The PDK used here is ASAP7 with modified .lib files: the timing, capacitance and power values were changed, while the .lef, .gds and wire RC files are unchanged. All results below are for the modified .lib, and differ from what the original PDK gives.

### src/rtl/data_mem_access_ctrl.sv
// Load/store access controller between the core LSU and a word-wide synchronous SRAM.
// Optional macro DATAMEM_MISALIGN_TRAP_EN: misaligned half/word accesses return an error instead of being force-aligned.
module data_mem_access_ctrl #(
  parameter int ADDR_W = 32,
  parameter int MEM_AW = 10
) (
  input  logic              i_clk,
  input  logic              i_rst,
  input  logic              i_req_valid,
  output logic              o_req_ready,
  input  logic              i_req_we,
  input  logic [ADDR_W-1:0] i_req_addr,
  input  logic [31:0]       i_req_wdata,
  input  logic [3:0]        i_req_sign_mask,
  output logic              o_resp_valid,
  output logic [31:0]       o_resp_rdata,
  output logic              o_resp_err,
  output logic [MEM_AW-1:0] o_mem_addr,
  output logic              o_mem_re,
  output logic              o_mem_we,
  output logic [31:0]       o_mem_wdata,
  input  logic [31:0]       i_mem_rdata
);

  // state | meaning
  // IDLE  | ready for a request
  // RD    | SRAM read issued
  // CAP   | read data valid; extend for loads, merge for sub-word stores
  // WR    | SRAM full-word write issued
  // RESP  | one-cycle completion pulse
  localparam logic [2:0] IDLE = 3'd0;
  localparam logic [2:0] RD   = 3'd1;
  localparam logic [2:0] CAP  = 3'd2;
  localparam logic [2:0] WR   = 3'd3;
  localparam logic [2:0] RESP = 3'd4;

  logic [2:0]        r_state;
  logic              r_we;
  logic [1:0]        r_off;
  logic [31:0]       r_wdata;
  logic [3:0]        r_sign_mask;
  logic [31:0]       r_resp_rdata;
  logic              r_err;
  logic [MEM_AW-1:0] r_mem_addr;
  logic [31:0]       r_mem_wdata;

  logic        w_accept;
  logic [2:0]  w_size;
  logic        w_is_half;
  logic        w_is_word;
  logic        w_legal;
  logic        w_misalign;
  logic [1:0]  w_off;
  logic        w_err;
  logic [4:0]  w_shamt;
  logic [31:0] w_lane;
  logic [31:0] w_load;
  logic [31:0] w_be;
  logic [31:0] w_merged;
  logic        w_sign;
  logic        w_unused_addr;

  assign w_accept  = i_req_valid && (r_state == IDLE);
  assign w_size    = i_req_sign_mask[2:0];
  assign w_is_half = (w_size == 3'b011);
  assign w_is_word = (w_size == 3'b111);
  assign w_legal   = (w_size == 3'b001) || w_is_half || w_is_word;

`ifdef DATAMEM_MISALIGN_TRAP_EN
  assign w_misalign = (w_is_half && i_req_addr[0]) || (w_is_word && (i_req_addr[1:0] != 2'b00));
  assign w_off      = i_req_addr[1:0];
`else
  assign w_misalign = 1'b0;
  assign w_off      = w_is_word ? 2'b00 :
                      w_is_half ? {i_req_addr[1], 1'b0} : i_req_addr[1:0];
`endif

  assign w_err         = !w_legal || w_misalign;
  assign w_unused_addr = ^i_req_addr[ADDR_W-1:MEM_AW+2];

  assign w_shamt = {r_off, 3'b000};
  assign w_lane  = i_mem_rdata >> w_shamt;
  assign w_sign  = r_sign_mask[3];

  always_comb begin
    w_load = i_mem_rdata;
    case (r_sign_mask[2:0])
      3'b001:  w_load = {{24{w_sign & w_lane[7]}}, w_lane[7:0]};
      3'b011:  w_load = {{16{w_sign & w_lane[15]}}, w_lane[15:0]};
      default: w_load = i_mem_rdata;
    endcase
  end

  // Byte-enable mask positioned at the addressed lane(s); only sub-word stores reach the merge.
  assign w_be     = ((r_sign_mask[2:0] == 3'b011) ? 32'h0000_FFFF : 32'h0000_00FF) << w_shamt;
  assign w_merged = (i_mem_rdata & ~w_be) | ((r_wdata << w_shamt) & w_be);

  always_ff @(posedge i_clk or posedge i_rst) begin
    if (i_rst) begin
      r_state      <= IDLE;
      r_we         <= 1'b0;
      r_off        <= 2'b00;
      r_wdata      <= 32'h0;
      r_sign_mask  <= 4'h0;
      r_resp_rdata <= 32'h0;
      r_err        <= 1'b0;
      r_mem_addr   <= '0;
      r_mem_wdata  <= 32'h0;
    end else begin
      case (r_state)
        IDLE: begin
          if (w_accept) begin
            r_we         <= i_req_we;
            r_off        <= w_off;
            r_wdata      <= i_req_wdata;
            r_sign_mask  <= i_req_sign_mask;
            r_resp_rdata <= 32'h0;
            r_err        <= w_err;
            r_mem_addr   <= i_req_addr[MEM_AW+1:2];
            r_mem_wdata  <= i_req_wdata;
            if (w_err)
              r_state <= RESP;
            else if (i_req_we && w_is_word)
              r_state <= WR;
            else
              r_state <= RD;
          end
        end
        RD:   r_state <= CAP;
        CAP: begin
          if (r_we) begin
            r_mem_wdata <= w_merged;
            r_state     <= WR;
          end else begin
            r_resp_rdata <= w_load;
            r_state      <= RESP;
          end
        end
        WR:      r_state <= RESP;
        RESP:    r_state <= IDLE;
        default: r_state <= IDLE;
      endcase
    end
  end

  assign o_req_ready  = (r_state == IDLE);
  assign o_resp_valid = (r_state == RESP);
  assign o_resp_rdata = r_resp_rdata;
  assign o_resp_err   = r_err;
  assign o_mem_addr   = r_mem_addr;
  assign o_mem_re     = (r_state == RD);
  assign o_mem_we     = (r_state == WR);
  assign o_mem_wdata  = r_mem_wdata;

endmodule

### config.mk
export PLATFORM = asap7
export DESIGN_NAME = data_mem_access_ctrl
export DESIGN_NICKNAME = d
export VERILOG_FILES = /design/src/rtl/data_mem_access_ctrl.sv
export SDC_FILE = /design/constraint.sdc
export NUM_CORES = 1
export LEC_CHECK = 0
export BC_NLDM_LIB_FILES = /design/modified/asap7sc7p5t_AO_RVT_FF_nldm_211120.lib /design/modified/asap7sc7p5t_INVBUF_RVT_FF_nldm_220122.lib /design/modified/asap7sc7p5t_OA_RVT_FF_nldm_211120.lib /design/modified/asap7sc7p5t_SIMPLE_RVT_FF_nldm_211120.lib /design/modified/asap7sc7p5t_SEQ_RVT_FF_nldm_220123.lib
export BUFFER_PORTS_ARGS = -buffer_cell BUFx2_ASAP7_75t_R
export CORE_MARGIN = 1
export CORE_UTILIZATION = 50
export CORNER = BC
export DETAILED_ROUTE_END_ITERATION = 12
export PLACE_DENSITY = 0.79
export SLEW_MARGIN = 20
export SYNTH_ARGS = -nofsm -noshare
export SYNTH_HDL_FRONTEND = slang
export SYNTH_SLANG_ARGS = --single-unit
### constraint.sdc
# times in ps, capacitances in fF
create_clock -name i_clk -period 450 [get_ports i_clk]
set_clock_uncertainty 10 [all_clocks]
set_input_delay 90 -clock i_clk [delete_from_list [all_inputs] [get_ports i_clk]]
set_output_delay 90 -clock i_clk [all_outputs]
set_load 1 [all_outputs]
### asap7_excerpts/config.mk
# From asap7/config.mk (excerpt)
# A value set with ?= is a default, which the design's own settings replace.
export DONT_USE_CELLS          = *x1p*_ASAP7* *xp*_ASAP7*
export DONT_USE_CELLS          += SDF* ICG*
export IO_PLACER_H             ?= M4
export IO_PLACER_V             ?= M5
export MIN_ROUTING_LAYER       ?= M2
export MIN_CLK_ROUTING_LAYER   ?= M4
export MAX_ROUTING_LAYER       ?= M7
### asap7_excerpts/tech.lef
# From asap7/lef/asap7_tech_1x_201209.lef (excerpt)
LAYER M2
  TYPE ROUTING ;
  DIRECTION HORIZONTAL ;
  WIDTH 0.018 ;
  PITCH 0.045 0.036 ;
END M2
LAYER M3
  TYPE ROUTING ;
  DIRECTION VERTICAL ;
  PITCH 0.036 ;
  WIDTH 0.018 ;
END M3
LAYER M4
  TYPE ROUTING ;
  DIRECTION HORIZONTAL ;
  PITCH 0.048 ;
  WIDTH 0.024 ;
END M4
LAYER M5
  TYPE ROUTING ;
  DIRECTION VERTICAL ;
  PITCH 0.048 ;
  WIDTH 0.024 ;
END M5
LAYER M6
  TYPE ROUTING ;
  DIRECTION HORIZONTAL ;
  PITCH 0.064 ;
  WIDTH 0.032 ;
END M6
LAYER M7
  TYPE ROUTING ;
  DIRECTION VERTICAL ;
  PITCH 0.064 ;
  WIDTH 0.032 ;
  TYPE ROUTING ;
  DIRECTION VERTICAL ;
END M7
# From asap7/lef/asap7sc7p5t_28_R_1x_220121a.lef (excerpt)
SITE asap7sc7p5t
  CLASS CORE ;
  SIZE 0.054 BY 0.270 ;
END asap7sc7p5t
### asap7_excerpts/setRC.tcl
# From asap7/setRC.tcl (excerpt)
# kohm/um and fF/um, for estimates until the routed wires are extracted.
set_layer_rc -layer M2 -resistance 4.62311E-02 -capacitance 1.84542E-01
set_layer_rc -layer M3 -resistance 3.63251E-02 -capacitance 1.53955E-01
set_layer_rc -layer M4 -resistance 2.03083E-02 -capacitance 1.89434E-01
set_layer_rc -layer M5 -resistance 1.93005E-02 -capacitance 1.71593E-01
set_layer_rc -layer M6 -resistance 1.18619E-02 -capacitance 1.76146E-01
set_layer_rc -layer M7 -resistance 1.25311E-02 -capacitance 1.47030E-01
set_wire_rc -signal -resistance 3.23151E-02 -capacitance 1.73323E-01
set_wire_rc -clock -resistance 5.13971E-02 -capacitance 1.44549E-01
### asap7_excerpts/modified/cells.lib
/* Modified .lib (not the original ASAP7 values) */
/* Excerpt of the modified library that the flow read. It holds, for a selection of cell families,
   the type with the most total area after synthesis of run 1. It also covers part of the worst
   setup path after layout of run 1. Some of that path's arcs have their delay table, with only the
   index points near the path's slews and loads. Of an arc's conditions, only those that set its
   delay on the path are kept. The other tables are samples, cut to their first index points. All
   files have the units and conditions of the first. Everything else is left out. */
/* /design/modified/asap7sc7p5t_AO_RVT_FF_nldm_211120.lib (modified) */
library (asap7sc7p5t_AO_RVT_FF_nldm_211120) {
  delay_model : table_lookup;
  capacitive_load_unit (1,ff);
  leakage_power_unit : "1pW";
  time_unit : "1ps";
  voltage_unit : "1V";
  nom_voltage : 0.77;
  lu_table_template (delay_template_7x7_x1) {
    variable_1 : input_net_transition;
    variable_2 : total_output_net_capacitance;
  }
  power_lut_template (power_template_7x7_x1) {
    variable_1 : input_transition_time;
    variable_2 : total_output_net_capacitance;
  }
  cell (AO21x1_ASAP7_75t_R) {
    area : 0.08748;
    leakage_power () {
      value : 107.44;
    }
    pin (Y) {
      direction : output;
      function : "(A1 * A2) + (B)";
      internal_power () {
        related_pin : "B";
        when : "(!A1 * !A2)";
        rise_power (power_template_7x7_x1) {
          index_1 ("5, 10, 20");
          index_2 ("0.72, 1.44, 2.88");
          values ( \
            "0.118335, 0.123902, 0.12873", \
            "0.112653, 0.117234, 0.122231", \
            "0.109326, 0.113478, 0.118756" \
          );
        }
      }
    }
    pin (A1) {
      direction : input;
      capacitance : 0.719209;
    }
    pin (A2) {
      direction : input;
      capacitance : 0.735641;
    }
    pin (B) {
      direction : input;
      capacitance : 0.735977;
    }
  }
  cell (AO222x2_ASAP7_75t_R) {
    area : 0.17496;
    pin (Y) {
      direction : output;
      function : "(A1 * A2) + (B1 * B2) + (C1 * C2)";
      timing () {
        related_pin : "B1";
        timing_sense : positive_unate;
        timing_type : combinational;
        when : "(A1 * !A2 * B2 * !C1 * !C2)";
        cell_rise (delay_template_7x7_x1) {
          index_1 ("80, 160");
          index_2 ("1.44, 2.88");
          values ( \
            "47.6193, 51.5727", \
            "58.7672, 63.1084" \
          );
        }
      }
    }
    pin (A1) {
      direction : input;
      capacitance : 0.70993;
    }
    pin (A2) {
      direction : input;
      capacitance : 0.670335;
    }
    pin (B1) {
      direction : input;
      capacitance : 0.705481;
    }
    pin (B2) {
      direction : input;
      capacitance : 0.651643;
    }
    pin (C1) {
      direction : input;
      capacitance : 0.756741;
    }
    pin (C2) {
      direction : input;
      capacitance : 0.706849;
    }
  }
}
/* /design/modified/asap7sc7p5t_INVBUF_RVT_FF_nldm_220122.lib (modified) */
library (asap7sc7p5t_INVBUF_RVT_FF_nldm_211120) {
  lu_table_template (delay_template_7x7_x1) {
    variable_1 : input_net_transition;
    variable_2 : total_output_net_capacitance;
  }
  cell (BUFx2_ASAP7_75t_R) {
    area : 0.0729;
    leakage_power () {
      value : 121.77;
    }
    pin (Y) {
      direction : output;
      function : "A";
    }
    pin (A) {
      direction : input;
      capacitance : 0.69245;
    }
  }
  cell (BUFx3_ASAP7_75t_R) {
    area : 0.08748;
    pin (Y) {
      direction : output;
      function : "A";
      timing () {
        related_pin : "A";
        timing_sense : positive_unate;
        timing_type : combinational;
        cell_rise (delay_template_7x7_x1) {
          index_1 ("40, 80, 160");
          index_2 ("23.04, 46.08");
          values ( \
            "39.2621, 59.4741", \
            "44.1035, 64.3201", \
            "50.1479, 70.4497" \
          );
        }
      }
    }
    pin (A) {
      direction : input;
      capacitance : 0.832216;
    }
  }
  cell (INVx1_ASAP7_75t_R) {
    area : 0.04374;
    leakage_power () {
      value : 30.6592;
    }
    pin (Y) {
      direction : output;
      function : "!A";
      timing () {
        related_pin : "A";
        timing_sense : negative_unate;
        timing_type : combinational;
        cell_rise (delay_template_7x7_x1) {
          index_1 ("5, 10, 20");
          index_2 ("0.72, 1.44");
          values ( \
            "7.31025, 10.0899", \
            "9.39056, 12.4568", \
            "12.3346, 16.4075" \
          );
        }
      }
    }
    pin (A) {
      direction : input;
      capacitance : 0.834134;
    }
  }
}
/* /design/modified/asap7sc7p5t_OA_RVT_FF_nldm_211120.lib (modified) */
library (asap7sc7p5t_OA_RVT_FF_nldm_211120) {
  lu_table_template (delay_template_7x7_x1) {
    variable_1 : input_net_transition;
    variable_2 : total_output_net_capacitance;
  }
  power_lut_template (power_template_7x7_x1) {
    variable_1 : input_transition_time;
    variable_2 : total_output_net_capacitance;
  }
  cell (OA21x2_ASAP7_75t_R) {
    area : 0.10206;
    leakage_power () {
      value : 84.059;
    }
    pin (Y) {
      direction : output;
      function : "(A1 * B) + (A2 * B)";
      timing () {
        related_pin : "A1";
        timing_sense : positive_unate;
        timing_type : combinational;
        cell_rise (delay_template_7x7_x1) {
          index_1 ("5, 10, 20");
          index_2 ("1.44, 2.88");
          values ( \
            "12.3085, 14.3", \
            "13.4586, 15.4506", \
            "15.6636, 17.6351" \
          );
        }
      }
      internal_power () {
        related_pin : "B";
        when : "(!A1 * A2)";
        rise_power (power_template_7x7_x1) {
          index_1 ("5, 10");
          index_2 ("1.44, 2.88, 5.76");
          values ( \
            "0.205623, 0.215139, 0.225743", \
            "0.200036, 0.20892, 0.220087" \
          );
        }
      }
    }
    pin (A1) {
      direction : input;
      capacitance : 0.60599;
    }
    pin (A2) {
      direction : input;
      capacitance : 0.63552;
    }
    pin (B) {
      direction : input;
      capacitance : 0.623595;
    }
  }
}
/* /design/modified/asap7sc7p5t_SIMPLE_RVT_FF_nldm_211120.lib (modified) */
library (asap7sc7p5t_SIMPLE_RVT_FF_nldm_250407) {
  lu_table_template (delay_template_7x7) {
    variable_1 : input_net_transition;
    variable_2 : total_output_net_capacitance;
  }
  cell (AND3x1_ASAP7_75t_R) {
    area : 0.08748;
    cell_leakage_power : 54.81;
    leakage_power () {
      value : 54.81;
    }
    pin (Y) {
      direction : output;
      function : "(A * B * C)";
      timing () {
        related_pin : "B";
        timing_sense : positive_unate;
        timing_type : combinational;
        cell_rise (delay_template_7x7) {
          index_1 ("5, 10, 20, 40");
          index_2 ("0.72, 1.44, 2.88");
          values ( \
            "12.9148, 14.9203, 18.3459", \
            "13.6433, 15.643, 19.0721", \
            "15.0761, 17.0868, 20.5228", \
            "17.1552, 19.2203, 22.7348" \
          );
        }
      }
    }
    pin (A) {
      direction : input;
      capacitance : 0.940784;
    }
    pin (B) {
      direction : input;
      capacitance : 0.881924;
    }
    pin (C) {
      direction : input;
      capacitance : 0.9294;
    }
  }
  cell (NAND2x1_ASAP7_75t_R) {
    area : 0.08748;
    cell_leakage_power : 97.1203;
    leakage_power () {
      value : 97.1203;
    }
    pin (Y) {
      direction : output;
      function : "(!A) + (!B)";
    }
    pin (A) {
      direction : input;
      capacitance : 1.56452;
    }
    pin (B) {
      direction : input;
      capacitance : 1.5668;
    }
  }
  cell (NAND2x2_ASAP7_75t_R) {
    area : 0.1458;
    pin (Y) {
      direction : output;
      function : "(!A) + (!B)";
      timing () {
        related_pin : "B";
        timing_sense : negative_unate;
        timing_type : combinational;
        cell_fall (delay_template_7x7) {
          index_1 ("20, 40, 80");
          index_2 ("11.52, 23.04, 46.08, 92.16");
          values ( \
            "28.0478, 44.3463, 76.7812, 141.598", \
            "35.5256, 52.9337, 85.4352, 150.352", \
            "45.0705, 67.689, 102.703, 167.592" \
          );
        }
      }
    }
    pin (A) {
      direction : input;
      capacitance : 3.04368;
    }
    pin (B) {
      direction : input;
      capacitance : 3.22155;
    }
  }
  cell (NAND3x1_ASAP7_75t_R) {
    area : 0.16038;
    pin (Y) {
      direction : output;
      function : "(!A) + (!B) + (!C)";
      timing () {
        related_pin : "C";
        timing_sense : negative_unate;
        timing_type : combinational;
        cell_rise (delay_template_7x7) {
          index_1 ("80, 160");
          index_2 ("2.88, 5.76");
          values ( \
            "54.0996, 68.5562", \
            "74.8964, 93.9611" \
          );
        }
      }
    }
    pin (A) {
      direction : input;
      capacitance : 2.05999;
    }
    pin (B) {
      direction : input;
      capacitance : 2.00384;
    }
    pin (C) {
      direction : input;
      capacitance : 1.93344;
    }
  }
  cell (NOR2x1_ASAP7_75t_R) {
    area : 0.08748;
    cell_leakage_power : 30.2761;
    leakage_power () {
      value : 30.2761;
    }
    pin (Y) {
      direction : output;
      function : "(!A * !B)";
      timing () {
        related_pin : "A";
        timing_sense : negative_unate;
        timing_type : combinational;
        cell_rise (delay_template_7x7) {
          index_1 ("5, 10, 20");
          index_2 ("0.72, 1.44, 2.88");
          values ( \
            "6.24663, 7.9858, 11.3874", \
            "7.36866, 9.16334, 12.5819", \
            "8.8142, 10.9539, 14.7526" \
          );
        }
      }
    }
    pin (A) {
      direction : input;
      capacitance : 1.50343;
    }
    pin (B) {
      direction : input;
      capacitance : 1.52378;
    }
  }
  cell (OR3x1_ASAP7_75t_R) {
    area : 0.08748;
    cell_leakage_power : 53.877;
    leakage_power () {
      value : 53.877;
    }
    pin (Y) {
      direction : output;
      function : "(A) + (B) + (C)";
      timing () {
        related_pin : "B";
        timing_sense : positive_unate;
        timing_type : combinational;
        cell_rise (delay_template_7x7) {
          index_1 ("5, 10");
          index_2 ("0.72, 1.44");
          values ( \
            "10.151, 12.1693", \
            "11.5773, 13.5978" \
          );
        }
      }
    }
    pin (A) {
      direction : input;
      capacitance : 0.934784;
    }
    pin (B) {
      direction : input;
      capacitance : 0.876857;
    }
    pin (C) {
      direction : input;
      capacitance : 0.924163;
    }
  }
  cell (TIEHIx1_ASAP7_75t_R) {
    area : 0.04374;
    cell_leakage_power : 0.614041;
    leakage_power () {
      value : 0.614041;
    }
    pin (H) {
      direction : output;
      function : "1";
    }
  }
}
/* /design/modified/asap7sc7p5t_SEQ_RVT_FF_nldm_220123.lib (modified) */
library (asap7sc7p5t_SEQ_RVT_FF_nldm_220123) {
  lu_table_template (delay_template_7x7) {
    variable_1 : input_net_transition;
    variable_2 : total_output_net_capacitance;
  }
  power_lut_template (passive_power_template_7x1) {
    variable_1 : input_transition_time;
  }
  cell (DFFASRHQNx1_ASAP7_75t_R) {
    area : 0.37908;
    leakage_power () {
      value : 247.872;
    }
    pin (QN) {
      direction : output;
      function : "IQN";
      timing () {
        related_pin : "CLK";
        timing_sense : non_unate;
        timing_type : rising_edge;
        cell_rise (delay_template_7x7) {
          index_1 ("20, 40, 80");
          index_2 ("5.76, 11.52");
          values ( \
            "57.2091, 72.8782", \
            "60.9403, 76.6031", \
            "65.8239, 81.4951" \
          );
        }
      }
    }
    pin (CLK) {
      direction : input;
      capacitance : 0.598751;
      internal_power () {
        when : "(!D * !RESETN * !SETN * !QN)";
        rise_power (passive_power_template_7x1) {
          index_1 ("5, 10");
          values ( \
            "0.35457, 0.34944" \
          );
        }
      }
    }
    pin (D) {
      direction : input;
      capacitance : 0.741881;
    }
    pin (RESETN) {
      direction : input;
      capacitance : 0.955462;
    }
    pin (SETN) {
      direction : input;
      capacitance : 1.38571;
    }
    ff (IQN,IQNN) {
      clear : "!SETN";
      clocked_on : "CLK";
      next_state : "!D";
      preset : "!RESETN";
    }
  }
}
Results with the modified .lib:
## After elaboration in Yosys (flattened, before gate mapping)

Index checks and enable logic that the tools add are counted.
W data, S select, Z words.

| operators by class | value |
|---|---|
| add/sub/neg operators | 0 |
| multiply operators | 0 |
| divide/modulo/power cells | 0 |
| order comparisons | 0 |
| equal/unequal tests | 12 |
| shift-type cells | 3 |
| mux-type cells | 15 |
| bitwise gates (word level) | 6 |
| reduce and logical (&&, ||, !) cells | 10 |

Operators by type and width:

| operator | count |
|---|---|
| $pmux W32 S2 | 3 |
| $mux W32 | 4 |
| $and A32 B32 Y32 | 2 |
| $not A32 Y32 | 1 |
| $or A32 B32 Y32 | 1 |
| $shl A16 B5 Y32 | 1 |
| $shl A32 B5 Y32 | 1 |
| $shr A32 B5 Y16 | 1 |
| $mux W16 | 1 |
| $eq A3 B2 Y1 const B | 4 |
| $pmux W3 S4 | 1 |
| $eq A3 B1 Y1 const B | 3 |
| $mux W3 | 3 |
| $eq A3 B3 Y1 const B | 2 |
| $reduce_and A3 Y1 | 2 |
| $mux W2 | 2 |
| $ne A2 B2 Y1 const B | 2 |
| $logic_not A3 Y1 | 1 |
| $and A1 B1 Y1 | 2 |
| $logic_and A1 B1 Y1 | 2 |
| $logic_or A1 B1 Y1 | 2 |
| $ne A2 B1 Y1 const B | 1 |
| $reduce_and A2 Y1 | 1 |
| $reduce_bool A2 Y1 | 1 |
| 2 further kinds | 2 |

| word-level totals | value |
|---|---|
| flip-flop bits (word level) | 117 |
| latch bits | 0 |
| RAM bits | 0 |
| ROM bits | 0 |
| input bits | 104 |
| output and inout bits | 79 |
| memories kept | 0 |

## Depth between registers and ports, before layout

Gate-level depths: netlist of run 1.

| depth | value |
|---|---|
| depth in word-level cells | 8 |
| mapped depth | 10 |
| mapped depth without buffers | 5 |

## Worst setup path after synthesis of run 1

OpenSTA, ideal clock, no wires.

| timing path | value |
|---|---|
| path kind | input-to-reg |
| start | input i_mem_rdata[7] |
| end | register r_resp_rdata[16] (netlist: o_resp_rdata[16]) |
| data arrival time | 228.4 ps |
| setup slack | 206.2 ps |
| stages | 7 |
| buffers on the path | 2 |
| cell sequence | AND2x2 > AO21x1 > AO22x2 > OA211x2 > BUFx6f > BUFx12f > OR3x1 |

| between the ends | value |
|---|---|
| longest elaborated chain between the ends | 5 |

RTL lines:

| element | RTL line | text |
|---|---|---|
| start, declared | 22 | `input logic [31:0] i_mem_rdata` |
| $shr A32 B5 Y16 (*) | 82 | `assign w_lane = i_mem_rdata >> w_shamt;` |
| $and A1 B1 Y1, on equally long branches | 89, 88 |  |
| $pmux W32 S2 (*) | 87 | `case (r_sign_mask[2:0])` |
| $mux W32 (*) | 131 | `if (r_we) begin` |
| $pmux W32 S2 (*) | 110 | `case (r_state)` |
| end signal, assigned | 135 | `r_resp_rdata <= w_load;` |
| end, declared | 42 | `logic [31:0] r_resp_rdata;` |

Every way passes the cells marked *; elsewhere a longest branch is shown, timed or not. The select of a mux whose other input is x is not followed.
A chain may end at the register's enable or synchronous reset.

## Worst setup path after layout of run 1

| timing path | value |
|---|---|
| start | register r_off[0] |
| end | register r_resp_rdata[9] (netlist: o_resp_rdata[9]) |

| between the ends | value |
|---|---|
| longest elaborated chain between the ends | 5 |

RTL lines:

| element | RTL line | text |
|---|---|---|
| start, declared | 39 | `logic [1:0] r_off;` |
| start signal, assigned | 114 | `r_off <= w_off;` |
| $shr A32 B5 Y16 (*) | 82 |  |
| $and A1 B1 Y1 | 88 | `3'b001: w_load = {{24{w_sign & w_lane[7]}}, w_lane[7:0]};` |
| $pmux W32 S2 (*) | 87 |  |
| $mux W32 (*) | 131 |  |
| $pmux W32 S2 (*) | 110 |  |

Marked as above.

## The excerpt's cells in the synthesized netlist of run 1

Instances and area:

| cell type | count | total area (um^2) |
|---|---|---|
| DFFASRHQNx1 | 109 | 41.320 |
| OA21x2 | 53 | 5.409 |
| AO21x1 | 55 | 4.811 |
| AND3x1 | 48 | 4.199 |
| INVx1 | 93 | 4.068 |
| NAND2x1 | 44 | 3.849 |
| OR3x1 | 39 | 3.412 |
| BUFx2 | 41 | 2.989 |
| NOR2x1 | 26 | 2.274 |
| BUFx3 | 13 | 1.137 |
| AO222x2 | 6 | 1.050 |
| NAND2x2 | 2 | 0.292 |
| NAND3x1 | 1 | 0.160 |
| TIEHIx1 | 1 | 0.044 |
| types not in the excerpt (22) | 182 | 21.549 |
| total | 713 | 96.563 |

## Cell delays on the worst setup path of the routed design of run 1

Extracted parasitics: loads include the wires, and delays are computed at the effective capacitance, not at the whole load.

| start of the path | value |
|---|---|
| path kind | reg-to-reg |
| clock arrival at the launching flip-flop | 52.1 ps |

Arc by arc:

| cell type | pins | edge in and out | input wire delay (ps) | slew at the input (ps) | fanout | load (fF) | arc delay (ps) |
|---|---|---|---|---|---|---|---|
| DFFASRHQNx1 | CLK->QN | rise->rise | 0.0 | 24.5 | 8 | 8.87 | 65.9 |
| BUFx3 | A->Y | rise->rise | 0.6 | 60.8 | 25 | 26.24 | 40.1 |
| NAND2x2 | B->Y | rise->fall | 10.5 | 67.9 | 18 | 24.14 | 62.8 |
| NAND3x1 | C->Y | fall->rise | 1.0 | 98.7 | 6 | 5.04 | 70.4 |
| AO222x2 | B1->Y | rise->rise | 0.4 | 80.2 | 1 | 0.98 | 46.4 |
| AND3x1 | B->Y | rise->rise | 0.1 | 13.8 | 1 | 1.00 | 14.9 |
| OR3x1 | B->Y | rise->rise | 0.1 | 9.2 | 1 | 0.98 | 12.0 |

| at the end point | value |
|---|---|
| data arrival time | 377.3 ps |
| data required time | 480.8 ps |
| setup slack | 103.5 ps |

Results with the modified .lib:
==> results.txt, run 1 <==
Routed Antenna Nets -> 0
Switching Fraction -> 0.452
Clock root buffer -> BUFx4
Slew Viols, Final -> 0
Highest Clock Rate -> 2890 MHz
Largest net degree at the start of global routing -> 61
Final setup vio count -> 0
Final WL -> 2300 µm
First-pass DRT Iterations -> 4
Flop pwr share -> 0.362
Post-cts sizing count -> 0
RD Place Congestion -> 0.560
Final nets -> 1052
Avg WL per Cell -> 2.18 µm
Initial Util -> 0.507
Via/cell ratio -> 7.19
CP max FO -> 25
Post-synthesis sequential area ratio -> 0.428
Setup tns final -> 0 ps
#FFs+latches synth -> 109
P_int -> 1.19 mW
Area of the multi-input gates -> 46.4 µm²
Drt drc -> 0
Internal reg-to-reg setup slack -> 104 ps
Area contributors post-synth -> DFFASRHQNx1, OA21x2, AO21x1, OAI22x1, AND3x1
Yosys cell types -> 36
Worst rel slew slack -> 0.328
CTS HTree Levels -> 3
FP Rows -> 51
Min-delay src -> o_mem_wdata[10]
Area Growth Syn to Fin -> 18.4%
Fin crit period -> 346 ps
Via count -> 7583
Clock buffer depth -> 2
HPWL after detailed placement -> 1740 µm
CTS sink count -> 109
Reg2Reg Depth -> 6
Ports -> 183
Commonest cells after routing, fill and taps aside -> BUFx2, DFFASRHQNx1, TIEHIx1, INVx1, AO21x1
Max IR drop VDD -> 4.54 mV
Kind of critical path -> register to register
Share of layout cells above drive strength 1 -> 0.370
Most common cell after layout, fill and taps aside -> BUFx2
Num CTS Buffers -> 9
LEAKAGE -> 62.0 nW
Hold EP -> o_mem_wdata[10]
Clock-pin slew on the worst setup and hold paths -> 24 ps
Overall routing resource usage -> 0.111
Worst path max stage delay -> 70 ps
Syn_area_per_cell -> 0.135 µm²
RSZ-0062 raised after global routing -> no
Worst r2r dst -> o_resp_rdata[9]
Worst R2R Start -> r_off[0]
Clk pwr share -> 0.095
Post-CTS Setup Inserts -> 0
Comb power frac -> 0.544
YS warnings -> 1
CTS Hold Bufs -> 0
Area fraction of the dominant cell type after synthesis -> 0.428
Die area -> 253 µm²
Clock latency on the worst-skew pair -> 53 ps
GR Overflow Total -> 0
Critical Path, Cell by Cell -> BUFx3, NAND2x2, NAND3x1, AO222x2, AND3x1, OR3x1
Vias in the first global route -> 6897
Net Sw Power -> 0.978 mW
Status -> complete, no violations
Tcrit/Tclk final -> 0.770
DRT iter0 DRCs -> 266
Layout Utilization -> 0.600
Max_cap viols -> 0
First-pass GRT wire length -> 3530 µm
Synth area leader -> DFFASRHQNx1
Crit start category -> register
Pwr dens -> 18900 mW/mm²
Hold Vio Cnt, Final -> 0
Core area -> 190 µm²
WHS Path Cells -> 1
Worst-path cell with the longest stage delay -> NAND3x1
Antenna Diode Count -> 0
Required time worst endpoint -> 481 ps
Critical Path Sink Type -> register
Slew of the pin with the lowest slew margin -> 215 ps
Fillcell total -> 1110
# port buffers -> 162
Post-Syn Area -> 96.6 µm²
Die Y -> 15.9 µm
Register area -> 41.3 µm²
CTS tree -> built
Mapped Cells -> 713
Worst min path class -> register to register
Worst Path Arrival -> 377 ps
Die width -> 15.9 µm
==> cell usage after synthesis (all sizes together) <==
master / count
AND2: 42
AND3: 48
AND4: 1
AND5: 1
AO21: 56
AO22: 1
AO221: 8
AO222: 6
AO31: 1
AO32: 1
AOI21: 10
AOI211: 1
AOI22: 8
BUF: 57
DFFASRHQN: 109
INV: 95
NAND2: 46
NAND3: 1
NOR2: 26
OA21: 53
OA211: 28
OA22: 7
OA31: 1
OA33: 2
OAI21: 17
OAI22: 31
OR2: 16
OR3: 39
TIEHI: 1
==> through the flow <==
stage	instances	cell area, µm²	hold slack [ps]	total power [mW]	setup WS, ps
finish	1055	114	25.9	2.17	104
CTS	1055	114	26.1	2.16	117
detailed placement	1039	113	25.6	1.96	120
global placement	1039	113	25.5	1.95	122
floorplan	821	101	24.5	1.77	179
global route	1055	114	26.2	2.24	102
==> registers in the layout (all words and copies together), names as in the netlist <==
name	count
r_sign_mask	4
r_state	3
o_resp_err	1
r_off	2
o_resp_rdata	32
r_we	1
r_wdata	24
o_mem_addr	10
o_mem_wdata	32
==> worst max-delay path: cells and delay by family, from the launching register on <==
family,cells,cell delay (ps)
AND/OR/NAND/NOR,4,160
AO/OA/AOI/OAI,1,46
flip-flops,1,66
buffers and inverters,1,40
==> kinds of logic after synthesis <==
| logic type | Yosys count | synth area share |
|---|---|---|
| simple gates | 220 | 0.202 |
| compound gates | 231 | 0.278 |
| flops | 109 | 0.428 |
| other cells | 1 | 0.000453 |
| buf+inv | 152 | 0.0920 |
==> power groups by stage <==
stage                     Sequential [mW]  Combinational [mW]  Clock, mW
final                               0.783                1.18      0.205
after global routing                0.793                1.23      0.218
after CTS                           0.782                1.17      0.207
after detailed placement            0.795                1.17          0
after global placement              0.793                1.16          0
after floorplan                     0.764                1.00          0
==> worst max-delay path by stage <==
stage	from	to	cells past startpoint
after detailed placement	r_off[0]	o_resp_rdata[14]	6
after global routing	r_off[0]	o_resp_rdata[10]	6
after CTS	r_off[0]	o_resp_rdata[8]	6
after floorplan	i_rst	o_mem_addr[0]	1
after global placement	r_off[0]	o_resp_rdata[12]	6
final	r_off[0]	o_resp_rdata[9]	6
==> final cells by class <==
cell class | instances | area share
well taps | 102 | 0.0260
flip-flops and latches | 109 | 0.362
inverters | 95 | 0.0371
clock inverters | 5 | 0.00319
tie cells | 109 | 0.0417
clock buffers | 11 | 0.0124
repair buffers | 173 | 0.112
multi-input cells | 451 | 0.406
==> metal layers <==
metal | up-vias | GRT usage | wire length (µm)
M1 | 2794 | - | -
M2 | 4100 | 0.265 | 807
M3 | 598 | 0.213 | 1070
M4 | 91 | 0.0382 | 316
M5 | 0 | 0.0304 | 99
M6 | 0 | 0 | 0
M7 | - | 0 | 0
No activity file was read; power rests on OpenSTA's default activity.
==> inputs of run 2 (changes only) <==
- CORE_UTILIZATION: 50 -> 55
- PLACE_DENSITY: 0.79 -> 0.82
- clock period: 450 -> 330 ps (I/O delays scaled with it)
Results with the modified .lib:
==> run 2 against run 1 <==
Utilization up 7.2 points. Critical path depth down 1. Non-clock buffer count up 7. Register-to-register slack worse by 47 ps. Count of clock-buffer cells in the layout up 1. Global-route usage up 0.88 points. Highest routed layer unchanged. Fmax up 27%.
==> results.txt, run 2 (synthesis results as in run 1) <==
Status -> complete, no violations
First-pass DRT Iterations -> 4 (unchanged)
Finished Cell Area -> 115 µm² (+0.41%)
RSZ-0062 raised after global routing -> no
Required time worst endpoint -> 357 ps (-123 ps)
Crit start category -> register
Clock latency on the worst-skew pair -> 53 ps (about the same)
Core area -> 171 µm² (-10%)
LEAKAGE -> 62.9 nW (+1.5%)
Pwr dens -> 25700 mW/mm² (+35%)
Area Growth Syn to Fin -> 18.8%
Final setup vio count -> 0 (unchanged)
Share of layout cells above drive strength 1 -> 0.374 (+0.00394)
GR Overflow Total -> 0 (unchanged)
# port buffers -> 162 (unchanged)
Slew Viols, Final -> 0 (unchanged)
M4 wire length -> 337 µm (+6.6%)
Clock-pin slew on the worst setup and hold paths -> 24 ps (about the same)
Busiest grt layer -> M2
Post-cts sizing count -> 0 (unchanged)
Internal reg-to-reg setup slack -> 57 ps (-47 ps)
Critical Path, Cell by Cell -> BUFx3, AND2x2, AO21x1, AO221x1, AOI22x1
Vias in the first global route -> 7014 (+1.7%)
CP max FO -> 31 (+24%)
Largest net degree at the start of global routing -> 49 (-20%)
Num CTS Buffers -> 9 (unchanged)
Setup tns final -> 0 ps (unchanged)
CTS HTree Levels -> 3 (unchanged)
Worst-path cell with the longest stage delay -> DFFASRHQNx1
Fillcell total -> 963 (-13%)
Critical Path Sink Type -> register
Hold Vio Cnt, Final -> 0 (unchanged)
RD Place Congestion -> 0.569 (+1.6%)
Final nets -> 1059 (+0.67%)
Worst rel slew slack -> 0.518 (+0.190)
Worst min path class -> input port to register
GR Util M2 -> 0.281 (+0.0163)
Via count -> 7667 (+1.1%)
Post-CTS Setup Inserts -> 0 (unchanged)
Die Y -> 15.3 µm (-4.1%)
Slew of the pin with the lowest slew margin -> 154 ps (-60.7 ps)
Die width -> 15.3 µm (-4.1%)
Clock root buffer -> BUFx4
Worst path max stage delay -> 51 ps (-20 ps)
HPWL after detailed placement -> 1730 µm (-0.23%)
Routed Antenna Nets -> 0 (unchanged)
Overall routing resource usage -> 0.120 (+0.00879)
Kind of critical path -> register to register
Antenna Diode Count -> 0 (unchanged)
Initial Util -> 0.565 (+0.0582)
FP Rows -> 48 (-5.9%)
Fin crit period -> 273 ps (-73.2 ps)
Most common cell after layout, fill and taps aside -> BUFx2
Ports -> 183 (unchanged)
Worst Path Arrival -> 301 ps (-77 ps)
Grt M3 use -> 0.232 (+0.0190)
M2 wire length -> 760 µm (-5.8%)
First-pass GRT wire length -> 3530 µm (about the same)
CTS Hold Bufs -> 0 (unchanged)
Clock buffer depth -> 2 (unchanged)
Final WL -> 2270 µm (-1.0%)
Post-DP Area -> 113 µm² (+0.49%)
Die area -> 233 µm² (-8.0%)
CTS sink count -> 109 (unchanged)
Commonest cells after routing, fill and taps aside -> BUFx2, DFFASRHQNx1, TIEHIx1, INVx1, AO21x1
Max_cap viols -> 0 (unchanged)
DRT iter0 DRCs -> 250 (-6.0%)
CTS tree -> built
M4 Usage GRT -> 0.0424 (+0.00424)
Via/cell ratio -> 7.27 (+1.1%)
Max IR drop VDD -> 7.74 mV (+71%)
Avg WL per Cell -> 2.16 µm (-1.0%)
M3 wire len -> 1090 µm (+1.8%)
Layout Utilization -> 0.672 (+0.0716)
Drt drc -> 0 (unchanged)
Tcrit/Tclk final -> 0.828 (+0.0582)
Highest Clock Rate -> 3660 MHz (+27%)
[run 2: power breakdown]
group          internal, mW  switching (mW)  total, mW
combinational         0.686           0.925       1.61
clock                0.0821           0.186      0.268
sequential            0.846           0.220       1.07
total                  1.61            1.33       2.95
[run 2: through the flow]
step | worst slack [ps] | cells | power, mW | hold slack, ps
detailed placement | 66.1 | 1040 | 2.68 | 25.6
finish | 56.7 | 1055 | 2.95 | 12.7
global placement | 66.5 | 1040 | 2.67 | 25.4
global route | 53.7 | 1055 | 3.04 | 10.0
floorplan | 83.1 | 821 | 2.41 | 24.5
CTS | 63.0 | 1055 | 2.94 | 11.7
[run 2: metal layers]
metal  part of all wire  vias up
M1                    -     2807
M2                 0.33     4129
M3                 0.48      639
M4                 0.15       92
M5                0.037        0
M6                    0        0
M7                    0        -
[run 2: final timing paths]
kind / to / cells after the start / startpoint
worst min register to register: o_resp_rdata[5] / 1 / o_resp_rdata[5]
worst min-delay path: o_mem_wdata[28] / 3 / i_req_wdata[28]
worst max-delay path: o_mem_wdata[22] / 5 / r_off[0]
worst max register to register: o_mem_wdata[22] / 5 / r_off[0]
max in group asynchronous: r_wdata[6] / 3 / i_rst
min in group asynchronous: o_resp_rdata[29] / 2 / i_rst
[run 2: layout make-up]
class / instances / area [µm²] / area share
repair buffers: 180 / 13.6 / 0.118
clock inverters: 3 / 0.204 / 0.00178
flip-flops and latches: 109 / 41.3 / 0.360
inverters: 95 / 4.24 / 0.0370
well taps: 96 / 2.80 / 0.0244
tie cells: 109 / 4.77 / 0.0415
clock buffers: 12 / 1.49 / 0.0130
multi-input cells: 451 / 46.4 / 0.404
[run 2: critical path: cells and delay by family (launching register included)]
family | cells | cell delay (ps)
AOI/OAI and AO/OA | 3 | 111
and+or+nand+nor | 1 | 38
buffers and inverters | 1 | 41
DFF | 1 | 51
==> inputs of run 3 (changes only) <==
- ABC_AREA: not set -> 1
- CORE_UTILIZATION: 55 -> 51
- PLACE_DENSITY: 0.82 -> 0.8
- clock period: 330 -> 226 ps (I/O delays scaled with it)
Results with the modified .lib:
==> run 3 against run 2 <==
The run now ends with negative setup slack unresolved. Worst setup slack got worse by 59 ps. Total power up 69%. Die area up 15%. Critical path depth increased by 2. Routed wire length is 11% higher. First-iteration DRC count decreased by 36%. Non-clock buffer count up 50. Fmax is 19% higher. Utilization down 2.9 points. Largest power group unchanged.
==> results.txt, run 3 <==
M3 wire len -> 1220 µm (+12%)
Avg WL per Cell -> 2.05 µm (-5.1%)
LEAKAGE -> 70.8 nW (+12%)
Async SR Flop Fraction -> 1.00 (unchanged)
Worst path max stage delay -> 47 ps (-4 ps)
Max_cap viols -> 0 (unchanged)
Area fraction of the dominant cell type after synthesis -> 0.391 (-0.0366)
Post-synthesis sequential area ratio -> 0.391 (-0.0366)
CP Depth -> 7 (+2)
Via count -> 8255 (+7.7%)
DRT iter0 DRCs -> 159 (-36%)
Die Y -> 16.4 µm (+7.5%)
Core area -> 201 µm² (+18%)
Slew of the pin with the lowest slew margin -> 130 ps (-24.7 ps)
# port buffers -> 162 (unchanged)
Final nets -> 1230 (+16%)
Layout Utilization -> 0.643 (-0.0294)
Worst min path class -> input port to asynchronous set/reset pin
Largest delay share family, worst path -> buffers and inverters
First-pass GRT wire length -> 3910 µm (+11%)
Clock latency on the worst-skew pair -> 53 ps (about the same)
Internal reg-to-reg setup slack -> -3 ps (-59 ps)
Pwr dens -> 38700 mW/mm² (+51%)
Total power draw -> 4.99 mW (+69%)
Placed insts -> 1187 (+14%)
Die area -> 269 µm² (+15%)
Hold Vio Cnt, Final -> 0 (unchanged)
Most used cell along the critical path -> OAI21x1
M2 wire length -> 865 µm (+14%)
Crit start category -> register
Kind of critical path -> register to register
CTS sink count -> 109 (unchanged)
Routed Antenna Nets -> 0 (unchanged)
Hold WS -> 1.25 ps (-11.5 ps)
Worst-path cell with the longest stage delay -> DFFASRHQNx1
Final setup margin -> -2.78 ps (-59.5 ps)
Synth area leader -> DFFASRHQNx1
Vias in the first global route -> 7623 (+8.7%)
Num CTS Buffers -> 9 (unchanged)
Highest Clock Rate -> 4370 MHz (+19%)
Via/cell ratio -> 6.68 (-8.0%)
#FFs+latches synth -> 109 (unchanged)
Fillcell total -> 1154 (+20%)
CTS tree -> built
Most common cell in the synthesized netlist -> INVx1
Ports -> 183 (unchanged)
Clock-pin slew on the worst setup and hold paths -> 27 ps (+4 ps)
Drt drc -> 0 (unchanged)
Ys flop type -> DFFASRHQNx1
Commonest cells after routing, fill and taps aside -> BUFx2, INVx1, OAI21x1, DFFASRHQNx1, TIEHIx1
First-pass DRT Iterations -> 4 (unchanged)
Mapped Cells -> 834 (+17%)
RSZ-0062 raised after global routing -> yes
YS warnings -> 1 (unchanged)
Critical Path, Cell by Cell -> BUFx3, INVx1, AND3x2, BUFx8, OAI21x1, OAI21x1, AND2x2
Share of layout cells above drive strength 1 -> 0.352 (-0.0224)
Area contributors post-synth -> DFFASRHQNx1, OAI21x1, NOR2x1, INVx1, OA21x2
Required time worst endpoint -> 258 ps (-99 ps)
Area Growth Syn to Fin -> 22.3%
Tcrit/Tclk final -> 1.01 (+0.184)
Critical Path Sink Type -> register
Initial Util -> 0.526 (-0.0399)
Fin crit period -> 229 ps (-44.5 ps)
Yosys cell types -> 25 (-31%)
Post-Syn Area -> 106 µm² (+9.4%)
HPWL after detailed placement -> 2020 µm (+17%)
GR Overflow Total -> 0 (unchanged)
CTS HTree Levels -> 3 (unchanged)
Status -> finished, violations left
Largest net degree at the start of global routing -> 72 (+47%)
Slew Viols, Final -> 0 (unchanged)
Worst Path Arrival -> 261 ps (-40 ps)
Final WL -> 2530 µm (+11%)
Syn_area_per_cell -> 0.127 µm² (-6.5%)
Overall routing resource usage -> 0.116 (-0.00383)
RD Place Congestion -> 0.594 (+4.4%)
Clock root buffer -> BUFx4
FP Rows -> 52 (+8.3%)
Die width -> 16.4 µm (+7.5%)
Fin cells -> 1235 (+17%)
Placement Setup Slack -> 6.71 ps (-59.4 ps)
Antenna Diode Count -> 0 (unchanged)
Clock buffer depth -> 2 (unchanged)
Max IR drop VDD -> 9.95 mV (+29%)
Final setup vio count -> 7 (+7)
CP Buf/Inv Count -> 3 (+2)
Failing checks -> negative setup slack
Worst rel slew slack -> 0.595 (+0.0773)
Reg2Reg Depth -> 7 (+2)
CP max FO -> 71 (+130%)
M4 wire length -> 348 µm (+3.3%)
Most common cell after layout, fill and taps aside -> BUFx2
Synth top cells by count -> INVx1, OAI21x1, DFFASRHQNx1
run 3: cell count changes in the layout (fill, tap and decap cells not counted), moves of 15 or more:
cell | previous run | this run
OAI21x1 | 17 | 117
INVx1 | 92 | 151
NOR2x1 | 26 | 82
OR3x1 | 39 | 0
BUFx2 | 163 | 189
OA22x2 | 7 | 31
OA211x2 | 28 | 8
BUFx3 | 15 | 30
OR2x2 | 16 | 1
run 3: layer usage:
layer,track usage,part of all wire,up-vias
M1,-,-,3164
M2,0.269,0.34,4424
M3,0.228,0.48,578
M4,0.0385,0.14,87
M5,0.0328,0.037,2
M6,0,0,0
M7,0,0,-
run 3: worst paths after layout:
kind / to / from
min in group i_clk: r_wdata[10] / i_req_wdata[10]
worst min register to register: o_resp_rdata[20] / o_resp_rdata[20]
worst max register to register: o_mem_wdata[30] / r_state[1]
worst min-delay path: o_mem_wdata[22] / i_rst
worst max-delay path: o_mem_wdata[30] / r_state[1]
max in group asynchronous: r_sign_mask[0] / i_rst
run 3: area by class of cell:
class | count | area (µm²) | area share
Clock buffer | 11 | 1.41 | 0.0110
Multi-Input combinational cell | 506 | 52.5 | 0.406
Inverter | 161 | 7.26 | 0.0562
Tie cell | 109 | 4.77 | 0.0369
Timing Repair Buffer | 230 | 18.4 | 0.142
Tap cell | 104 | 3.03 | 0.0235
Sequential cell | 109 | 41.3 | 0.320
Clock inverter | 5 | 0.467 | 0.00361
run 3: worst min-delay path, delay by kind of cell:
kind	cells	cell delay [ps]
buf+inv	3	44
run 3: cells by family after synthesis:
logic type | synth area share
other | 0.000414
DFF | 0.391
buffers and inverters | 0.112
and+or+nand+nor | 0.181
AOI/OAI and AO/OA | 0.315
run 3: through the flow:
stage | TNS (ps) | instance area [µm²]
after CTS | 0 | 128
final | -10.1 | 129
after global routing | -7.44 | 129
after detailed placement | 0 | 125
after global placement | 0 | 125
after floorplan | 0 | 110
run 3: repair_timing:
action,CTS,global route
setup buffers,4,1
hold buffers,15,12
setup endpoints to repair,1,20
gates resized for setup,4,5
endpoints found under the hold margin,27,12
run 3: power breakdown:
part           internal [mW]  leakage (nW)  switching, mW
sequential              1.26          16.0          0.304
combinational           1.17          52.8           1.84
clock                  0.129          1.97          0.299
total                   2.55          70.8           2.44
